--- config.mk ---
export PLATFORM = ihp-sg13g2
export DESIGN_NAME = button_event
export DESIGN_NICKNAME = d
export VERILOG_FILES = /design/src/rtl/button_event_pkg.sv /design/src/rtl/button_event_step_handshake.sv /design/src/rtl/button_event.sv
export SDC_FILE = /design/constraint.sdc
export NUM_CORES = 1
export LEC_CHECK = 0
export BUFFER_PORTS_ARGS = -buffer_cell sg13g2_buf_2
export CORE_UTILIZATION = 45
export DETAILED_ROUTE_END_ITERATION = 7
export PLACE_DENSITY = 0.7
export SETUP_SLACK_MARGIN = 0.3
export SLEW_MARGIN = 20
export SYNTH_ARGS = -nofsm -noshare
export SYNTH_HDL_FRONTEND = slang
export SYNTH_SLANG_ARGS = --single-unit
--- constraint.sdc ---
create_clock -name clk_i -period 2.05 [get_ports clk_i]
set_input_delay 0.3075 -clock clk_i [delete_from_list [all_inputs] [get_ports clk_i]]
set_output_delay 0.3075 -clock clk_i [all_outputs]
set_load 0.05 [all_outputs]
--- src/rtl/button_event_pkg.sv ---
// ---------------------------------------------------------------------------
// button_event_pkg
//
// Purpose:
//   Shared definitions for the front-panel button event block: the FSM state
//   encoding, the default tick thresholds for the 50 kHz panel clock, and the
//   packed event bundle that the top level registers as one word.
//
//   The tick constants are derived from one clock-rate constant so that the
//   debouncer and this block agree on what "a millisecond" is. The debouncer
//   takes DEBOUNCE_TICKS as its N.
//
// Contents:
//   state_e         IDLE / DOWN / LONG encoding
//   btn_events_t    press / release / long-press / repeat pulse bundle
//   msToTicks()     converts milliseconds to panel clock cycles
//   DEFAULT_*       default parameter values for button_event
// ---------------------------------------------------------------------------
package button_event_pkg;

  typedef enum logic [1:0] {
    IDLE = 2'd0,
    DOWN = 2'd1,
    LONG = 2'd2
  } state_e;

  // One bit per single-cycle event. "release" is a keyword, so that field
  // is called rel.
  typedef struct packed {
    logic press;
    logic rel;
    logic longPress;
    logic repeatPulse;
  } btn_events_t;

  localparam int CLK_HZ = 50_000;

  // Cycles of the panel clock in a whole number of milliseconds.
  function automatic int msToTicks(input int ms);
    return (CLK_HZ / 1000) * ms;
  endfunction

  localparam int DEFAULT_CW           = 16;
  localparam int DEFAULT_LONG_TICKS   = msToTicks(500);
  localparam int DEFAULT_REPEAT_TICKS = msToTicks(100);
  localparam int DEBOUNCE_TICKS       = msToTicks(5);

endpackage

--- src/rtl/button_event_step_handshake.sv ---
// ---------------------------------------------------------------------------
// button_event_step_handshake
//
// Purpose:
//   A single pending-request flag with a set/acknowledge handshake. Any
//   number of set pulses while the flag is already up collapse into one
//   request. An acknowledge only matters while the flag is up, and a set
//   arriving on the same clock as the acknowledge keeps the flag up so that
//   the newer event is not lost. Reusable by any panel input that needs to
//   hand a request to the CPU run/step control.
//
// Ports:
//   clk_i      system clock
//   n_reset_i  asynchronous active-low reset
//   set_i      raise (or keep) the request on the next clock
//   ack_i      consumer accepts the pending request
//   req_o      pending request, registered
// ---------------------------------------------------------------------------
module button_event_step_handshake
  import button_event_pkg::*;
(
  input  logic clk_i,
  input  logic n_reset_i,
  input  logic set_i,
  input  logic ack_i,
  output logic req_o
);

  logic req_q;
  logic req_d;

  // Next value of the request flag: a new set always wins, otherwise the
  // flag stays up until an acknowledge is seen while it is up. An
  // acknowledge while the flag is down falls through to "stay down".
  always_comb begin
    req_d = set_i | (req_q & ~ack_i);
  end

  // The flag itself. Reset drops any pending request immediately.
  always_ff @(posedge clk_i or negedge n_reset_i) begin
    if (!n_reset_i) begin
      req_q <= 1'b0;
    end else begin
      req_q <= req_d;
    end
  end

  assign req_o = req_q;

endmodule

--- src/rtl/button_event.sv ---
// ---------------------------------------------------------------------------
// button_event
//
// Purpose:
//   Sits behind the button debouncer and turns its clean, clk-synchronous
//   level into single-cycle press, release and long-press pulses, plus an
//   optional auto-repeat pulse while the button stays held. Press and repeat
//   events raise a held step request for the CPU single-step/run control,
//   which the consumer clears with step_ack_i. One instance per button.
//
//   Every output is registered; an event appears one clock after the
//   db_in_i sample that caused it.
//
// Configuration:
//   BUTTON_REPEAT_EN  when defined, the LONG state counts and emits a
//                     repeat pulse every REPEAT_TICKS cycles. When not
//                     defined, repeat_pulse_o is constant 0 and LONG just
//                     waits for the release.
//
// Parameters:
//   CW            width of the hold-time counter
//   LONG_TICKS    cycles held in DOWN before the long-press pulse (>= 2)
//   REPEAT_TICKS  cycles between auto-repeat pulses in LONG (>= 2)
//
// Ports:
//   clk_i           system clock
//   n_reset_i       asynchronous active-low reset
//   db_in_i         debounced button level, 1 = pressed
//   held_o          registered copy of db_in_i
//   press_o         one-cycle pulse on press
//   release_o       one-cycle pulse on release
//   long_press_o    one-cycle pulse when the hold reaches LONG_TICKS
//   repeat_pulse_o  one-cycle auto-repeat pulse
//   step_req_o      pending step request, held until acknowledged
//   step_ack_i      consumer accepts the pending step request
// ---------------------------------------------------------------------------
module button_event
  import button_event_pkg::*;
#(
  parameter int CW           = DEFAULT_CW,
  parameter int LONG_TICKS   = DEFAULT_LONG_TICKS,
  parameter int REPEAT_TICKS = DEFAULT_REPEAT_TICKS
) (
  input  logic clk_i,
  input  logic n_reset_i,
  input  logic db_in_i,
  output logic held_o,
  output logic press_o,
  output logic release_o,
  output logic long_press_o,
  output logic repeat_pulse_o,
  output logic step_req_o,
  input  logic step_ack_i
);

  // Thresholds must fit the counter and leave room for the settle cycle;
  // a bad instance is stopped at elaboration rather than misbehaving.
  if (LONG_TICKS < 2 || REPEAT_TICKS < 2 ||
      longint'(LONG_TICKS) >= (longint'(1) << CW) ||
      longint'(REPEAT_TICKS) >= (longint'(1) << CW)) begin : gBadParams
    $error("button_event: LONG_TICKS and REPEAT_TICKS must be >= 2 and < 2**CW");
  end

  localparam logic [CW-1:0] LONG_LAST = CW'(LONG_TICKS - 1);
`ifdef BUTTON_REPEAT_EN
  localparam logic [CW-1:0] REPEAT_LAST = CW'(REPEAT_TICKS - 1);
`endif

  state_e        state_q;
  state_e        state_d;
  logic [CW-1:0] cnt_q;
  logic [CW-1:0] cnt_d;
  logic          fresh_q;
  logic          fresh_d;
  logic          held_q;
  btn_events_t   ev_q;
  btn_events_t   ev_d;
  logic          stepSet;

  // State register. Besides the state and the hold counter it keeps
  // fresh_q, which is high for exactly the first cycle after any state
  // change. The counter does not advance in that cycle, which is what puts
  // the long-press LONG_TICKS+1 cycles after the press pulse and the first
  // repeat REPEAT_TICKS+1 cycles after the long-press, while later repeats
  // (no state change) come every REPEAT_TICKS cycles.
  always_ff @(posedge clk_i or negedge n_reset_i) begin
    if (!n_reset_i) begin
      state_q <= IDLE;
      cnt_q   <= '0;
      fresh_q <= 1'b0;
    end else begin
      state_q <= state_d;
      cnt_q   <= cnt_d;
      fresh_q <= fresh_d;
    end
  end

  // Next-state and counter logic. A low db_in_i is tested first in DOWN and
  // LONG so a release always beats a long-press or repeat that would fall
  // on the same cycle. The counter is cleared on every state change and
  // whenever it hits a threshold, so it never wraps.
  always_comb begin
    state_d = state_q;
    cnt_d   = cnt_q;
    case (state_q)
      IDLE: begin
        cnt_d = '0;
        if (db_in_i) begin
          state_d = DOWN;
        end
      end
      DOWN: begin
        if (!db_in_i) begin
          state_d = IDLE;
          cnt_d   = '0;
        end else if (fresh_q) begin
          cnt_d = '0;
        end else if (cnt_q == LONG_LAST) begin
          state_d = LONG;
          cnt_d   = '0;
        end else begin
          cnt_d = cnt_q + CW'(1);
        end
      end
      LONG: begin
        if (!db_in_i) begin
          state_d = IDLE;
          cnt_d   = '0;
        end else begin
`ifdef BUTTON_REPEAT_EN
          if (fresh_q) begin
            cnt_d = '0;
          end else if (cnt_q == REPEAT_LAST) begin
            cnt_d = '0;
          end else begin
            cnt_d = cnt_q + CW'(1);
          end
`else
          cnt_d = '0;
`endif
        end
      end
      default: begin
        state_d = IDLE;
        cnt_d   = '0;
      end
    endcase
    fresh_d = (state_d != state_q);
  end

  // Event decode. Each pulse is derived from the transition being taken,
  // so at most one can be high: press is IDLE->DOWN, release is any exit to
  // IDLE, long-press is DOWN->LONG, and repeat is a counter wrap while
  // staying in LONG.
  always_comb begin
    ev_d           = '0;
    ev_d.press     = (state_q == IDLE) && (state_d == DOWN);
    ev_d.rel       = ((state_q == DOWN) || (state_q == LONG)) && (state_d == IDLE);
    ev_d.longPress = (state_q == DOWN) && (state_d == LONG);
`ifdef BUTTON_REPEAT_EN
    ev_d.repeatPulse = (state_q == LONG) && (state_d == LONG) &&
                       !fresh_q && (cnt_q == REPEAT_LAST);
`endif
  end

  // Output register for the level copy and the event pulses. Reset clears
  // everything at once, so a reset during a hold never produces a release.
  always_ff @(posedge clk_i or negedge n_reset_i) begin
    if (!n_reset_i) begin
      held_q <= 1'b0;
      ev_q   <= '0;
    end else begin
      held_q <= db_in_i;
      ev_q   <= ev_d;
    end
  end

  // The request is raised from the same decode that launches the press or
  // repeat pulse, so step_req_o rises in the same cycle as that pulse.
  assign stepSet = ev_d.press | ev_d.repeatPulse;

  button_event_step_handshake uStepHandshake (
    .clk_i     (clk_i),
    .n_reset_i (n_reset_i),
    .set_i     (stepSet),
    .ack_i     (step_ack_i),
    .req_o     (step_req_o)
  );

  assign held_o         = held_q;
  assign press_o        = ev_q.press;
  assign release_o      = ev_q.rel;
  assign long_press_o   = ev_q.longPress;
  assign repeat_pulse_o = ev_q.repeatPulse;

endmodule

==> metrics.txt, run 1 <==
# TYPE chip_impl_metric gauge
chip_impl_metric{name="grt-ovfl-total",unit=""} 0
chip_impl_info{name="status",value="finished clean"} 1
chip_impl_metric{name="power_frac_clock",unit="%"} 17.2
chip_impl_info{name="cts_root_buf",value="buf_2"} 1
chip_impl_info{name="dominantRegCellSynth",value="dfrbpq_1"} 1
chip_impl_metric{name="clock_pin_slew_on_the_worst_setup_and_hold_paths",unit="ps"} 70
chip_impl_metric{name="detail_route.wl_per_cell",unit="um"} 22.45
chip_impl_metric{name="cts_sinks",unit=""} 24
chip_impl_metric{name="worst_setup_timing_slack_at_the_placement_stage",unit="ps"} 809.5
chip_impl_metric{name="antenna-diode-count",unit=""} 0
chip_impl_info{name="hold_path.startpoint",value="db_in_i"} 1
chip_impl_metric{name="cts_htree_levels",unit=""} 2
chip_impl_metric{name="power.share.switching",unit="%"} 14.67
chip_impl_metric{name="min_delay_path_depth",unit=""} 1
chip_impl_metric{name="net-switching-power",unit="uW"} 119.2
chip_impl_info{name="largest_family_of_logic_cells_by_synthesized_area",value="simple AND/OR/NAND/NOR gates"} 1
chip_impl_info{name="worstSetupPathType",value="reg -> reg"} 1
chip_impl_metric{name="pins_over_their_fanout_limit",unit=""} 0
chip_impl_metric{name="syn-mean-instance-area",unit="um^2"} 18.10
chip_impl_metric{name="routed_via_density",unit=""} 6.102
chip_impl_info{name="end_kind",value="flip-flop"} 1
chip_impl_info{name="holdPathEnd",value="held_o"} 1
chip_impl_metric{name="antenna_found_initial",unit=""} 0
chip_impl_metric{name="r2r_cells",unit=""} 4
chip_impl_metric{name="dr.first_iter.drc_count",unit=""} 58
chip_impl_metric{name="gp_congestion",unit=""} 0.4734
chip_impl_metric{name="cts_resized",unit=""} 0
chip_impl_metric{name="worstPathMaxFanout",unit=""} 6
chip_impl_metric{name="compound_gate_portion_of_the_synthesized_area",unit="%"} 5.768
chip_impl_metric{name="internal_power",unit="uW"} 693.0
chip_impl_metric{name="ff2ff_setup_slack",unit="ps"} 790
chip_impl_metric{name="largest_net_degree_at_the_start_of_global_routing",unit=""} 9
chip_impl_metric{name="fp.dieH",unit="um"} 102.4
chip_impl_metric{name="postSynthCellCount",unit=""} 113
chip_impl_metric{name="clock_skew",unit="ps"} 7.590
chip_impl_metric{name="finalCritPeriodShare",unit="%"} 61.50
chip_impl_metric{name="hpwl",unit="um"} 2219
chip_impl_info{name="tritoncts",value="built"} 1
chip_impl_metric{name="power.share.sequential",unit="%"} 78.5
chip_impl_metric{name="muxShareOfSynthArea",unit="%"} 0.8873
chip_impl_metric{name="arrival",unit="ps"} 1350
chip_impl_metric{name="initial_core_util",unit="%"} 47.69
chip_impl_metric{name="die_x",unit="um"} 102.4
chip_impl_metric{name="synthesis.nets",unit=""} 117
chip_impl_metric{name="drtAntennaViolNets",unit=""} 0
chip_impl_metric{name="nWellTaps",unit=""} 0
chip_impl_metric{name="max_cap_viol_count",unit=""} 0
chip_impl_metric{name="buffer_ports.inserted",unit=""} 8
chip_impl_metric{name="max_freq",unit="MHz"} 793.2
chip_impl_metric{name="critical_path_required",unit="ps"} 2140
chip_impl_metric{name="nNetsFinal",unit=""} 134
chip_impl_metric{name="yosysUniqueCellTypes",unit=""} 24
chip_impl_metric{name="design.die.area",unit="mm^2"} 0.01049
chip_impl_metric{name="grt_pass1_vias",unit=""} 847
chip_impl_info{name="setup_repair_after_global_routing_missed_its_margin",value="false"} 1
chip_impl_metric{name="static-leakage-power",unit="uW"} 0.1377
chip_impl_metric{name="dr_total_vias",unit=""} 781
chip_impl_metric{name="synth_seq_area_share",unit="%"} 57.50
chip_impl_info{name="most_frequent_standard_cell_in_the_layout_excluding_fill_and_tap_cells",value="dfrbpq_1"} 1
chip_impl_metric{name="final_layout_size_suffix_gt1_share",unit="%"} 11.72
chip_impl_metric{name="yosys_register_bits",unit=""} 24
chip_impl_metric{name="setup_violations",unit=""} 0
chip_impl_metric{name="drc",unit=""} 0
chip_impl_metric{name="synth-simple-area-share",unit="%"} 25.91
chip_impl_metric{name="power_density",unit="mW/mm^2"} 373.1
chip_impl_metric{name="drtPass1Iterations",unit=""} 3
chip_impl_metric{name="finalHoldViolCount",unit=""} 0
chip_impl_metric{name="yosysWarningCount",unit=""} 1
chip_impl_metric{name="postLayoutSetupSlackWorst",unit="ps"} 789.3
chip_impl_info{name="holdCritPathClass",value="in -> reg"} 1
chip_impl_metric{name="io_pins",unit=""} 10
chip_impl_info{name="r2r-end",value="cnt_q[15]"} 1
chip_impl_metric{name="post-cts-setup-buffer-count",unit=""} 0
chip_impl_metric{name="cts_buffers",unit=""} 5
chip_impl_metric{name="tns",unit="ps"} 0
chip_impl_metric{name="grt.total_usage",unit="%"} 4.315
chip_impl_metric{name="syn_to_final_growth",unit="%"} 6.477
chip_impl_info{name="reg2reg_from",value="cnt_q[0]"} 1
chip_impl_info{name="most-common-layout-cells",value="dfrbpq_1 (24), nor2_1 (22), buf_2 (13)"} 1
chip_impl_metric{name="timing.slew.headroom",unit="%"} 88.43
chip_impl_metric{name="ctsLongestPathBuffers",unit=""} 2
chip_impl_metric{name="grt_pass1_wl",unit="um"} 4982
chip_impl_info{name="crit_path_start_kind",value="flip-flop"} 1
chip_impl_metric{name="worstMarginPinSlew",unit="ps"} 290.1
chip_impl_metric{name="max-vdd-ir-drop",unit="uV"} 2785
chip_impl_metric{name="report.final.slew_viol_count",unit=""} 0
chip_impl_metric{name="cts-hold-fix-buffers",unit=""} 0
chip_impl_metric{name="synth.cell_area",unit="mm^2"} 0.002045
chip_impl_metric{name="drt-total-wl",unit="um"} 2874
chip_impl_metric{name="std_cell_rows",unit=""} 17
chip_impl_metric{name="placeableCoreArea",unit="mm^2"} 0.004287
chip_impl_metric{name="power.combinational.fraction",unit="%"} 4.3
chip_impl_metric{name="synth_xor_xnor_area_share",unit="%"} 7.808
chip_impl_metric{name="worstSkewPairLatency",unit="ps"} 200
chip_impl_metric{name="timing.final.crit_period",unit="ps"} 1261
synthesized netlist by cell type, types with 2 or more instances:
cell type / instances / share of area, %
a21oi_1: 5 / 2.2
buf_1: 2 / 0.71
dfrbpq_1: 24 / 57
inv_1: 4 / 1.1
nand2_1: 7 / 2.5
nand2b_1: 4 / 1.8
nand3_1: 2 / 0.89
nand3b_1: 4 / 2.5
nand4_1: 3 / 1.6
nor2_1: 22 / 7.8
nor3_1: 2 / 0.89
nor4_1: 4 / 2.1
o21ai_1: 8 / 3.5
or2_1: 2 / 0.89
or4_1: 2 / 1.4
xnor2_1: 8 / 5.7
xor2_1: 3 / 2.1
metal layers:
| metal | track usage, % | wire length [um] |
|---|---|---|
| Metal3 | 6.817 | 1256 |
| Metal2 | 11.00 | 1617 |
| Metal5 | 0 | 0 |
| Metal4 | 0 | 0 |
power by group through the flow:
stage	clock (uW)	combinational, uW	sequential (uW)
2_1_floorplan	0	12.0	657
3_3_place_gp	0	34.6	649
3_5_place_dp	0	35.3	649
4_1_cts	145	35.4	637
5_1_grt	163	38.6	636
6_report	140	34.8	637
cells by family (layout without fill, tap and decap cells):
| kind of cell | Yosys count | after routing |
|---|---|---|
| compound gates | 13 | 13 |
| mux | 1 | 1 |
| flops | 24 | 24 |
| buf+inv | 6 | 21 |
| other cells | 1 | 1 |
| xor+xnor | 11 | 11 |
| simple gates | 57 | 57 |
area by class of cell:
cell class | instances | area (um^2)
inverters | 4 | 21.77
multi-input cells | 82 | 825.6
flip-flops and latches | 24 | 1176
repair buffers | 12 | 101.6
fillers | 249 | 2110
clock buffers | 5 | 45.36
tie cells | 1 | 7.258
flip-flops by register name, indices dropped and copies added (netlist names):
name,count
uStepHandshake.req_o,1
held_o,1
press_o,1
fresh_q,1
long_press_o,1
cnt_q,16
state_q,2
release_o,1
worst max-delay path by stage:
stage                  start   endpoint  slack (ps)  depth (start not counted)
floorplan           cnt_q[0]  cnt_q[15]         950                          4
global placement    cnt_q[0]  cnt_q[15]         820                          4
detailed placement  cnt_q[0]  cnt_q[15]         810                          4
CTS                 cnt_q[0]  cnt_q[15]         800                          4
global route        cnt_q[0]  cnt_q[15]         710                          4
finish              cnt_q[0]  cnt_q[15]         790                          4
metrics by stage:
| stage | instance area [um^2] | util [%] | hold slack, ps | instances | power [uW] |
|---|---|---|---|---|---|
| after floorplan | 2045 | - | 281.0 | 113 | 668.9 |
| after global placement | 2132 | 49.72 | 287.3 | 123 | 683.6 |
| after detailed placement | 2132 | 49.72 | 281.9 | 123 | 684.6 |
| after CTS | 2177 | 50.78 | 232.8 | 128 | 817.9 |
| after global routing | 2177 | 50.78 | 218.2 | 128 | 837.3 |
| final | 2177 | 50.78 | 242.0 | 128 | 812.3 |
critical path, stage by stage (launching register included):
cell and delay, ps:
dfrbpq_1 230, nand3_1 260, or4_1 330, nor3_2 150
mux2_1 190
Note: power is estimated with default switching activity, not from simulation.
==> run 2: changes to the inputs <==
- ABC_AREA: default -> 1
- clock period: 2.05 -> 1.3 ns (I/O delays scaled with it)
==> run 2 against run 1 <==
First-iteration DRC count is 100% higher. Synthesized cell count is 2.7% higher. Largest cell class unchanged. Highest routed layer is now Metal5. Global-route usage is 0.46 points higher. Fmax is 1.5% higher. Critical path type unchanged.
==> metrics.txt, run 2 <==
# TYPE chip_impl_metric gauge
chip_impl_metric{name="yosysUniqueCellTypes",unit=""} 20
chip_impl_metric{name="drt-total-wl",unit="um"} 3121
chip_impl_metric{name="cts_htree_levels",unit=""} 2
chip_impl_metric{name="cts_buffers",unit=""} 5
chip_impl_metric{name="yosysWarningCount",unit=""} 1
chip_impl_metric{name="hpwl",unit="um"} 2024
chip_impl_info{name="holdPathEnd",value="held_o"} 1
chip_impl_metric{name="wl_metal4",unit="um"} 148
chip_impl_metric{name="finalHoldViolCount",unit=""} 0
chip_impl_metric{name="finalPower",unit="uW"} 1374
chip_impl_metric{name="clock_skew",unit="ps"} 5.007
chip_impl_info{name="setup_repair_after_global_routing_missed_its_margin",value="true"} 1
chip_impl_info{name="worstSetupPathType",value="reg -> reg"} 1
chip_impl_metric{name="layout.area.seq",unit="mm^2"} 0.001188
chip_impl_metric{name="syn-mean-instance-area",unit="um^2"} 16.67
chip_impl_metric{name="pins_over_their_fanout_limit",unit=""} 0
chip_impl_metric{name="yosys_register_bits",unit=""} 24
chip_impl_info{name="hold_path.startpoint",value="db_in_i"} 1
chip_impl_metric{name="ff2ff_setup_slack",unit="ps"} 60
chip_impl_metric{name="worstSkewPairLatency",unit="ps"} 200
chip_impl_metric{name="dr_total_vias",unit=""} 882
chip_impl_metric{name="die_x",unit="um"} 100.6
chip_impl_metric{name="max_freq",unit="MHz"} 804.8
chip_impl_metric{name="critical_path_required",unit="ps"} 1390
chip_impl_metric{name="synth_top_cell_area_share",unit="%"} 60.79
chip_impl_info{name="regMostFlops",value="cnt_q"} 1
chip_impl_metric{name="static-leakage-power",unit="uW"} 0.1085
chip_impl_info{name="crit_path_start_kind",value="flip-flop"} 1
chip_impl_metric{name="max-vdd-ir-drop",unit="uV"} 6427
chip_impl_metric{name="detail_route.wl_per_cell",unit="um"} 19.88
chip_impl_metric{name="final.fill_count",unit=""} 208
chip_impl_metric{name="postSynthCellCount",unit=""} 116
chip_impl_metric{name="cts-hold-fix-buffers",unit=""} 0
chip_impl_metric{name="fp.dieH",unit="um"} 100.6
chip_impl_info{name="top_regs",value="cnt_q (16), state_q (2)"} 1
chip_impl_info{name="synth_area_leader_cell",value="dfrbpq_1"} 1
chip_impl_metric{name="report.final.slew_viol_count",unit=""} 0
chip_impl_metric{name="routed_via_density",unit=""} 5.618
chip_impl_metric{name="worstPathMaxFanout",unit=""} 4
chip_impl_info{name="holdCritPathClass",value="in -> reg"} 1
chip_impl_metric{name="initial_core_util",unit="%"} 48.99
chip_impl_metric{name="antenna-diode-count",unit=""} 0
chip_impl_metric{name="drc",unit=""} 0
chip_impl_info{name="end_kind",value="flip-flop"} 1
chip_impl_metric{name="timing.final.crit_period",unit="ps"} 1243
chip_impl_info{name="post-synth-top-count-cell",value="dfrbpq_1"} 1
chip_impl_metric{name="min_delay_path_depth",unit=""} 1
chip_impl_metric{name="final_util",unit="%"} 59.93
chip_impl_metric{name="timing.slew.headroom",unit="%"} 91.19
chip_impl_info{name="synth_common_cells",value="dfrbpq_1 (24), nor2_1 (21), inv_1 (18), nor3_1 (16), nand2_1 (10)"} 1
chip_impl_metric{name="finalCritPeriodShare",unit="%"} 95.58
chip_impl_metric{name="buffer_ports.inserted",unit=""} 8
chip_impl_metric{name="max_cap_viol_count",unit=""} 0
chip_impl_metric{name="gp_congestion",unit=""} 0.4634
chip_impl_metric{name="synth.cell_area",unit="mm^2"} 0.001934
chip_impl_metric{name="grt.total_usage",unit="%"} 4.776
chip_impl_metric{name="std_cell_rows",unit=""} 16
chip_impl_info{name="r2r-end",value="cnt_q[15]"} 1
chip_impl_metric{name="grt_pass1_vias",unit=""} 909
chip_impl_metric{name="grt-ovfl-total",unit=""} 0
chip_impl_metric{name="r2r_cells",unit=""} 9
chip_impl_metric{name="drtAntennaViolNets",unit=""} 0
chip_impl_info{name="reg2reg_from",value="cnt_q[2]"} 1
chip_impl_metric{name="dr.first_iter.drc_count",unit=""} 118
chip_impl_metric{name="wl_metal2",unit="um"} 1730
chip_impl_metric{name="synth_seq_area_share",unit="%"} 60.79
chip_impl_metric{name="grt_pass1_wl",unit="um"} 5018
chip_impl_metric{name="synthesis.nets",unit=""} 120
chip_impl_metric{name="cts_sinks",unit=""} 24
chip_impl_metric{name="clock_pin_slew_on_the_worst_setup_and_hold_paths",unit="ps"} 70
chip_impl_info{name="most_frequent_standard_cell_in_the_layout_excluding_fill_and_tap_cells",value="buf_1"} 1
chip_impl_info{name="cts_root_buf",value="buf_2"} 1
chip_impl_metric{name="ctsLongestPathBuffers",unit=""} 2
chip_impl_metric{name="multiInputGateArea",unit="um^2"} 705.8
chip_impl_metric{name="worstMarginPinSlew",unit="ps"} 220.9
chip_impl_metric{name="syn_to_final_growth",unit="%"} 22.33
chip_impl_metric{name="metal3WireLength",unit="um"} 1240
chip_impl_metric{name="drtPass1Iterations",unit=""} 4
chip_impl_metric{name="setup_violations",unit=""} 0
chip_impl_metric{name="antenna_found_initial",unit=""} 0
chip_impl_info{name="most-common-layout-cells",value="buf_1 (24), buf_2 (18), dfrbpq_1 (17)"} 1
chip_impl_info{name="status",value="finished clean"} 1
chip_impl_info{name="most_area_consuming_cells_after_synthesis",value="dfrbpq_1 (61%), nor2_1 (7.9%), nor3_1 (7.5%), inv_1 (5.1%), nand2_1 (3.8%)"} 1
chip_impl_info{name="tritoncts",value="built"} 1
chip_impl_metric{name="arrival",unit="ps"} 1340
chip_impl_metric{name="design.die.area",unit="mm^2"} 0.01011
chip_impl_metric{name="power_density",unit="mW/mm^2"} 580.7
chip_impl_metric{name="final_layout_size_suffix_gt1_share",unit="%"} 33.12
chip_impl_metric{name="largest_net_degree_at_the_start_of_global_routing",unit=""} 9
chip_impl_metric{name="placeableCoreArea",unit="mm^2"} 0.003948
chip_impl_metric{name="nNetsFinal",unit=""} 160
chip_impl_metric{name="number_of_flip_flops_under_the_largest_register_name",unit=""} 16
chip_impl_metric{name="io_pins",unit=""} 10
chip_impl_info{name="dominantRegCellSynth",value="dfrbpq_1"} 1
chip_impl_metric{name="nWellTaps",unit=""} 0
run 2: cell types whose count changed in the layout (fill, tap and decap cells not counted), sizes merged, moves of 2 or more:
cell and change:
or4 -2, nor3 +16, nor4 -5, xnor2 -7, nand3b -4, o21ai -6
nand2 +6, xor2 -3, inv +16, nand2b -3, buf +25
run 2: timing repair:
action | CTS | global route
endpoints found under the setup margin | 14 | 19
pin swaps | 3 | 10
setup buffers | 6 | 11
resized for setup | 4 | 24
run 2: worst max-delay path by stage:
stage / startpoint / end / cells past startpoint
after floorplan: cnt_q[2] / cnt_q[15] / 9
after global placement: cnt_q[0] / cnt_q[15] / 9
after detailed placement: cnt_q[0] / cnt_q[15] / 9
after CTS: cnt_q[2] / cnt_q[15] / 9
after global routing: cnt_q[2] / cnt_q[15] / 9
final: cnt_q[2] / cnt_q[15] / 9
run 2: logic make-up after synthesis:
| group | after synthesis | synth area share [%] |
|---|---|---|
| compound gates | 6 | 2.814 |
| xor+xnor | 1 | 0.7505 |
| buf+inv | 21 | 6.754 |
| flops | 24 | 60.79 |
| other cells | 1 | 0.3752 |
| simple gates | 63 | 28.52 |
run 2: critical path, stage by stage, from the launching register on:
cell and delay, ps:
dfrbpq_2 230, inv_8 30, nor3_2 100, nand4_1 160, nor3_2 120, nand3_1 130, nor3_2 150, nand2_2 90
nand2_2 40, nor2b_2 90
run 2: area by class of cell:
type | count | area share (%)
multi-input cells | 70 | 29.83
tie cells | 1 | 0.3067
flip-flops and latches | 24 | 50.23
clock buffers | 8 | 2.837
repair buffers | 34 | 11.43
inverters | 20 | 5.368
run 2: metrics by stage:
step	setup WS, ps	area [um^2]	TNS [ps]	instances	hold slack, ps
final	57.49	2366	0	157	104.8
after detailed placement	45.25	2068	0	132	256.9
after global routing	-38.98	2366	-43.15	157	72.96
after CTS	80.49	2194	0	146	85.68
after floorplan	11.62	1938	0	116	227.2
after global placement	107.2	2068	0	132	254.7
run 2: power breakdown:
part | internal, uW | switching, uW
clock network | 103 | 151
logic | 29.4 | 64.9
registers | 1020 | 8.74
total | 1150 | 224
run 2: metal layers:
metal / GRT usage, % / vias to the layer above / part of all wire [%]
Metal1: - / 467 / -
Metal2: 12.47 / 380 / 55
Metal3: 7.277 / 33 / 40
Metal4: 0 / 2 / 4.7
Metal5: 0 / - / 0.032
==> run 3: changes to the inputs <==
- SYNTH_HIERARCHICAL: default -> 1
==> run 3 against run 2 <==
The run now ends with setup timing unresolved. Sequential share of layout area decreased by 2.0 points. Worst hold slack got worse by 11 ps. Clock power increased by 2%. Combinational power increased by 3.8%. Critical path depth unchanged. Cell area increased by 3.7%. Setup slack got worse by 69 ps. Synthesized cell count increased by 8.6%. Total power increased by 0.68%. Critical path type unchanged. Critical endpoint unchanged. Largest cell class unchanged.
==> metrics.txt, run 3 <==
# TYPE chip_impl_metric gauge
chip_impl_metric{name="timing.final.crit_period",unit="ps"} 1311
chip_impl_metric{name="detail_route.wl_per_cell",unit="um"} 18.74
chip_impl_info{name="grt.busiest_layer",value="Metal2"} 1
chip_impl_metric{name="placeableCoreArea",unit="mm^2"} 0.004257
chip_impl_metric{name="worstMarginPinSlew",unit="ps"} 211.7
chip_impl_metric{name="finalHoldViolCount",unit=""} 0
chip_impl_metric{name="internal_power",unit="uW"} 1151
chip_impl_metric{name="std_cell_rows",unit=""} 17
chip_impl_metric{name="postSynthCellCount",unit=""} 126
chip_impl_metric{name="grt_pass1_vias",unit=""} 918
chip_impl_metric{name="yosysWarningCount",unit=""} 4
chip_impl_metric{name="worstSkewPairLatency",unit="ps"} 210
chip_impl_metric{name="gp_congestion",unit=""} 0.4723
chip_impl_metric{name="io_pins",unit=""} 10
chip_impl_metric{name="drc",unit=""} 0
chip_impl_metric{name="static-leakage-power",unit="uW"} 0.1228
chip_impl_metric{name="nNetsFinal",unit=""} 175
chip_impl_info{name="most-common-layout-cells",value="buf_1 (31), inv_1 (21), dfrbpq_1 (20)"} 1
chip_impl_metric{name="drt-total-wl",unit="um"} 3224
chip_impl_metric{name="drtPass1Iterations",unit=""} 5
chip_impl_metric{name="finalCritPeriodShare",unit="%"} 100.9
chip_impl_metric{name="muxShareOfSynthArea",unit="%"} 0
chip_impl_metric{name="grt.total_usage",unit="%"} 4.480
chip_impl_info{name="synth_area_leader_cell",value="dfrbpq_1"} 1
chip_impl_metric{name="cts_htree_levels",unit=""} 2
chip_impl_metric{name="dr.first_iter.drc_count",unit=""} 83
chip_impl_metric{name="largest_net_degree_at_the_start_of_global_routing",unit=""} 9
chip_impl_metric{name="hold_ws",unit="ps"} 93.84
chip_impl_metric{name="final_layout_size_suffix_gt1_share",unit="%"} 28.49
chip_impl_metric{name="synth_xor_xnor_area_share",unit="%"} 0.7273
chip_impl_metric{name="initial_core_util",unit="%"} 46.89
chip_impl_metric{name="multiInputGateArea",unit="um^2"} 725.8
chip_impl_metric{name="synthesis.nets",unit=""} 130
chip_impl_metric{name="grt-ovfl-total",unit=""} 0
chip_impl_metric{name="worstPathMaxFanout",unit=""} 4
chip_impl_metric{name="compound_gate_portion_of_the_synthesized_area",unit="%"} 1.818
chip_impl_metric{name="timing.slew.headroom",unit="%"} 91.56
chip_impl_metric{name="clock_pin_slew_on_the_worst_setup_and_hold_paths",unit="ps"} 70
chip_impl_metric{name="yosys_register_bits",unit=""} 24
chip_impl_metric{name="gr_util_metal2",unit="%"} 11.37
chip_impl_metric{name="synth_top_cell_area_share",unit="%"} 58.91
chip_impl_metric{name="nWellTaps",unit=""} 0
chip_impl_metric{name="number_of_flip_flops_under_the_largest_register_name",unit=""} 16
chip_impl_metric{name="report.final.slew_viol_count",unit=""} 0
chip_impl_info{name="top_regs",value="cnt_q (16), state_q (2)"} 1
chip_impl_metric{name="power.share.sequential",unit="%"} 74.2
chip_impl_metric{name="max_freq",unit="MHz"} 762.7
chip_impl_metric{name="power.share.switching",unit="%"} 16.76
chip_impl_metric{name="clock_skew",unit="ps"} 12.27
chip_impl_metric{name="setup_violations",unit=""} 1
chip_impl_metric{name="syn_to_final_growth",unit="%"} 22.91
chip_impl_metric{name="antenna_found_initial",unit=""} 0
chip_impl_info{name="holdCritPathClass",value="in -> reg"} 1
chip_impl_info{name="post-synth-top-count-cell",value="inv_1"} 1
chip_impl_metric{name="drtAntennaViolNets",unit=""} 0
chip_impl_info{name="status",value="finished, violations left"} 1
chip_impl_metric{name="fp.dieH",unit="um"} 101.6
chip_impl_metric{name="synth.cell_area",unit="mm^2"} 0.001996
chip_impl_metric{name="synth_seq_area_share",unit="%"} 58.91
chip_impl_metric{name="power.combinational.fraction",unit="%"} 7.1
chip_impl_metric{name="power_density",unit="mW/mm^2"} 563.9
chip_impl_metric{name="cts-hold-fix-buffers",unit=""} 0
chip_impl_metric{name="grt_util_metal4",unit="%"} 0
chip_impl_info{name="worstSetupPathType",value="reg -> reg"} 1
chip_impl_metric{name="design.die.area",unit="mm^2"} 0.01032
chip_impl_metric{name="postLayoutSetupSlackWorst",unit="ps"} -11.21
chip_impl_info{name="most_area_consuming_cells_after_synthesis",value="dfrbpq_1 (59%), nor2_1 (8.4%), inv_1 (7.1%), nor3_1 (6.8%), nand2_1 (2.9%)"} 1
chip_impl_metric{name="final.fill_count",unit=""} 231
chip_impl_info{name="setup_repair_after_global_routing_missed_its_margin",value="true"} 1
chip_impl_metric{name="dr_total_vias",unit=""} 921
chip_impl_metric{name="worst_setup_timing_slack_at_the_placement_stage",unit="ps"} 32.63
chip_impl_metric{name="wl_metal4",unit="um"} 131
chip_impl_metric{name="antenna-diode-count",unit=""} 0
chip_impl_metric{name="hpwl",unit="um"} 2160
chip_impl_info{name="regMostFlops",value="cnt_q"} 1
chip_impl_metric{name="pins_over_their_fanout_limit",unit=""} 0
chip_impl_metric{name="routed_via_density",unit=""} 5.355
chip_impl_metric{name="critical_path_required",unit="ps"} 1380
chip_impl_info{name="cts_root_buf",value="buf_2"} 1
chip_impl_metric{name="wl_metal2",unit="um"} 1771
chip_impl_metric{name="yosysUniqueCellTypes",unit=""} 19
chip_impl_metric{name="finalPower",unit="uW"} 1383
chip_impl_metric{name="grt_util_metal3",unit="%"} 7.123
chip_impl_metric{name="arrival",unit="ps"} 1400
chip_impl_metric{name="detailed_place.area",unit="mm^2"} 0.002114
chip_impl_info{name="most_frequent_standard_cell_in_the_layout_excluding_fill_and_tap_cells",value="buf_1"} 1
chip_impl_metric{name="die_x",unit="um"} 101.6
chip_impl_metric{name="syn-mean-instance-area",unit="um^2"} 15.84
chip_impl_info{name="largest_family_of_logic_cells_by_synthesized_area",value="simple AND/OR/NAND/NOR gates"} 1
chip_impl_metric{name="metal3WireLength",unit="um"} 1289
chip_impl_metric{name="buffer_ports.inserted",unit=""} 8
chip_impl_metric{name="tns",unit="ps"} -11.21
chip_impl_metric{name="grt_pass1_wl",unit="um"} 5076
chip_impl_metric{name="max-vdd-ir-drop",unit="uV"} 3228
chip_impl_metric{name="power_frac_clock",unit="%"} 18.7
chip_impl_info{name="tritoncts",value="built"} 1
chip_impl_info{name="crit_path_start_kind",value="flip-flop"} 1
chip_impl_metric{name="max_cap_viol_count",unit=""} 0
chip_impl_info{name="violated_checks",value="setup timing"} 1
chip_impl_info{name="synth_common_cells",value="inv_1 (26), dfrbpq_1 (24), nor2_1 (23), nor3_1 (15), nand2_1 (8)"} 1
chip_impl_metric{name="ctsLongestPathBuffers",unit=""} 2
chip_impl_metric{name="finish.instance_area",unit="mm^2"} 0.002453
chip_impl_metric{name="layout.area.seq",unit="mm^2"} 0.001183
chip_impl_metric{name="cts_buffers",unit=""} 5
chip_impl_metric{name="cts_sinks",unit=""} 24
chip_impl_metric{name="net-switching-power",unit="uW"} 231.9
chip_impl_metric{name="synth-simple-area-share",unit="%"} 30.36
chip_impl_info{name="dominantRegCellSynth",value="dfrbpq_1"} 1
chip_impl_info{name="end_kind",value="flip-flop"} 1
## run 3: cell count changes in the layout (fill, tap and decap cells not counted), sizes merged
cell    before  now
a21oi        4    3
buf         42   47
o21ai        2    1
nor2        21   24
and2         1    0
nand3        3    4
inv         20   27
nand2b       1    2
nand4        3    5
nor3        19   18
## run 3: final cells by class
type	instances	share of cell area (%)
Timing Repair Buffer	39	12.57
Sequential cell	24	48.22
Multi-Input combinational cell	73	29.59
Tie cell	1	0.2959
Clock buffer	8	2.737
Inverter	27	6.583
## run 3: final timing paths
path / to / slack, ps / start / cells after the start
setup reg to reg: cnt_q[15] / -10 / cnt_q[2] / 9
hold reg to reg: uStepHandshake/req_o / 300 / uStepHandshake/req_o / 2
min in group asynchronous: press_o / 200 / n_reset_i / 1
hold / removal: held_o / 90 / db_in_i / 1
setup / recovery: cnt_q[15] / -10 / cnt_q[2] / 9
max in group asynchronous: cnt_q[2] / 820 / n_reset_i / 2
## run 3: logic make-up after synthesis
family,count (synthesis)
other cells,1
compound gates,4
flops,24
buf+inv,28
simple gates,68
xor+xnor,1
## run 3: metrics by stage
stage          util (%)  cells
2_1_floorplan         -    126
3_3_place_gp      49.66    140
3_5_place_dp      49.66    140
4_1_cts           54.48    162
5_1_grt           57.63    172
6_report          57.63    172
## run 3: power by group through the flow
stage | logic, uW | clock network [uW] | registers, uW
6_report | 97.9 | 259 | 1030
3_5_place_dp | 81.3 | 0 | 1040
3_3_place_gp | 79.4 | 0 | 1040
4_1_cts | 84.5 | 269 | 1020
2_1_floorplan | 30.0 | 0 | 1060
5_1_grt | 108 | 297 | 1030
## run 3: per-layer routing
metal	vias up	share of wire, %
Metal1	500	-
Metal2	393	55
Metal5	-	0.96
Metal4	5	4.1
Metal3	23	40
## run 3: critical path, stage by stage (launching register included)
cell	delay, ps
dfrbpq_1	210
inv_2	50
nor3_2	120
nand4_1	170
nor3_2	110
nand3_1	120
nor3_2	190
nand2_2	110
nand2_2	40
nor2b_2	90
## run 3: what timing repair did
action                     4_1_cts  5_1_grt
setup buffers                   14       10
pin swaps                        4       11
setup endpoints to repair       18       20
gates resized for setup         11       13
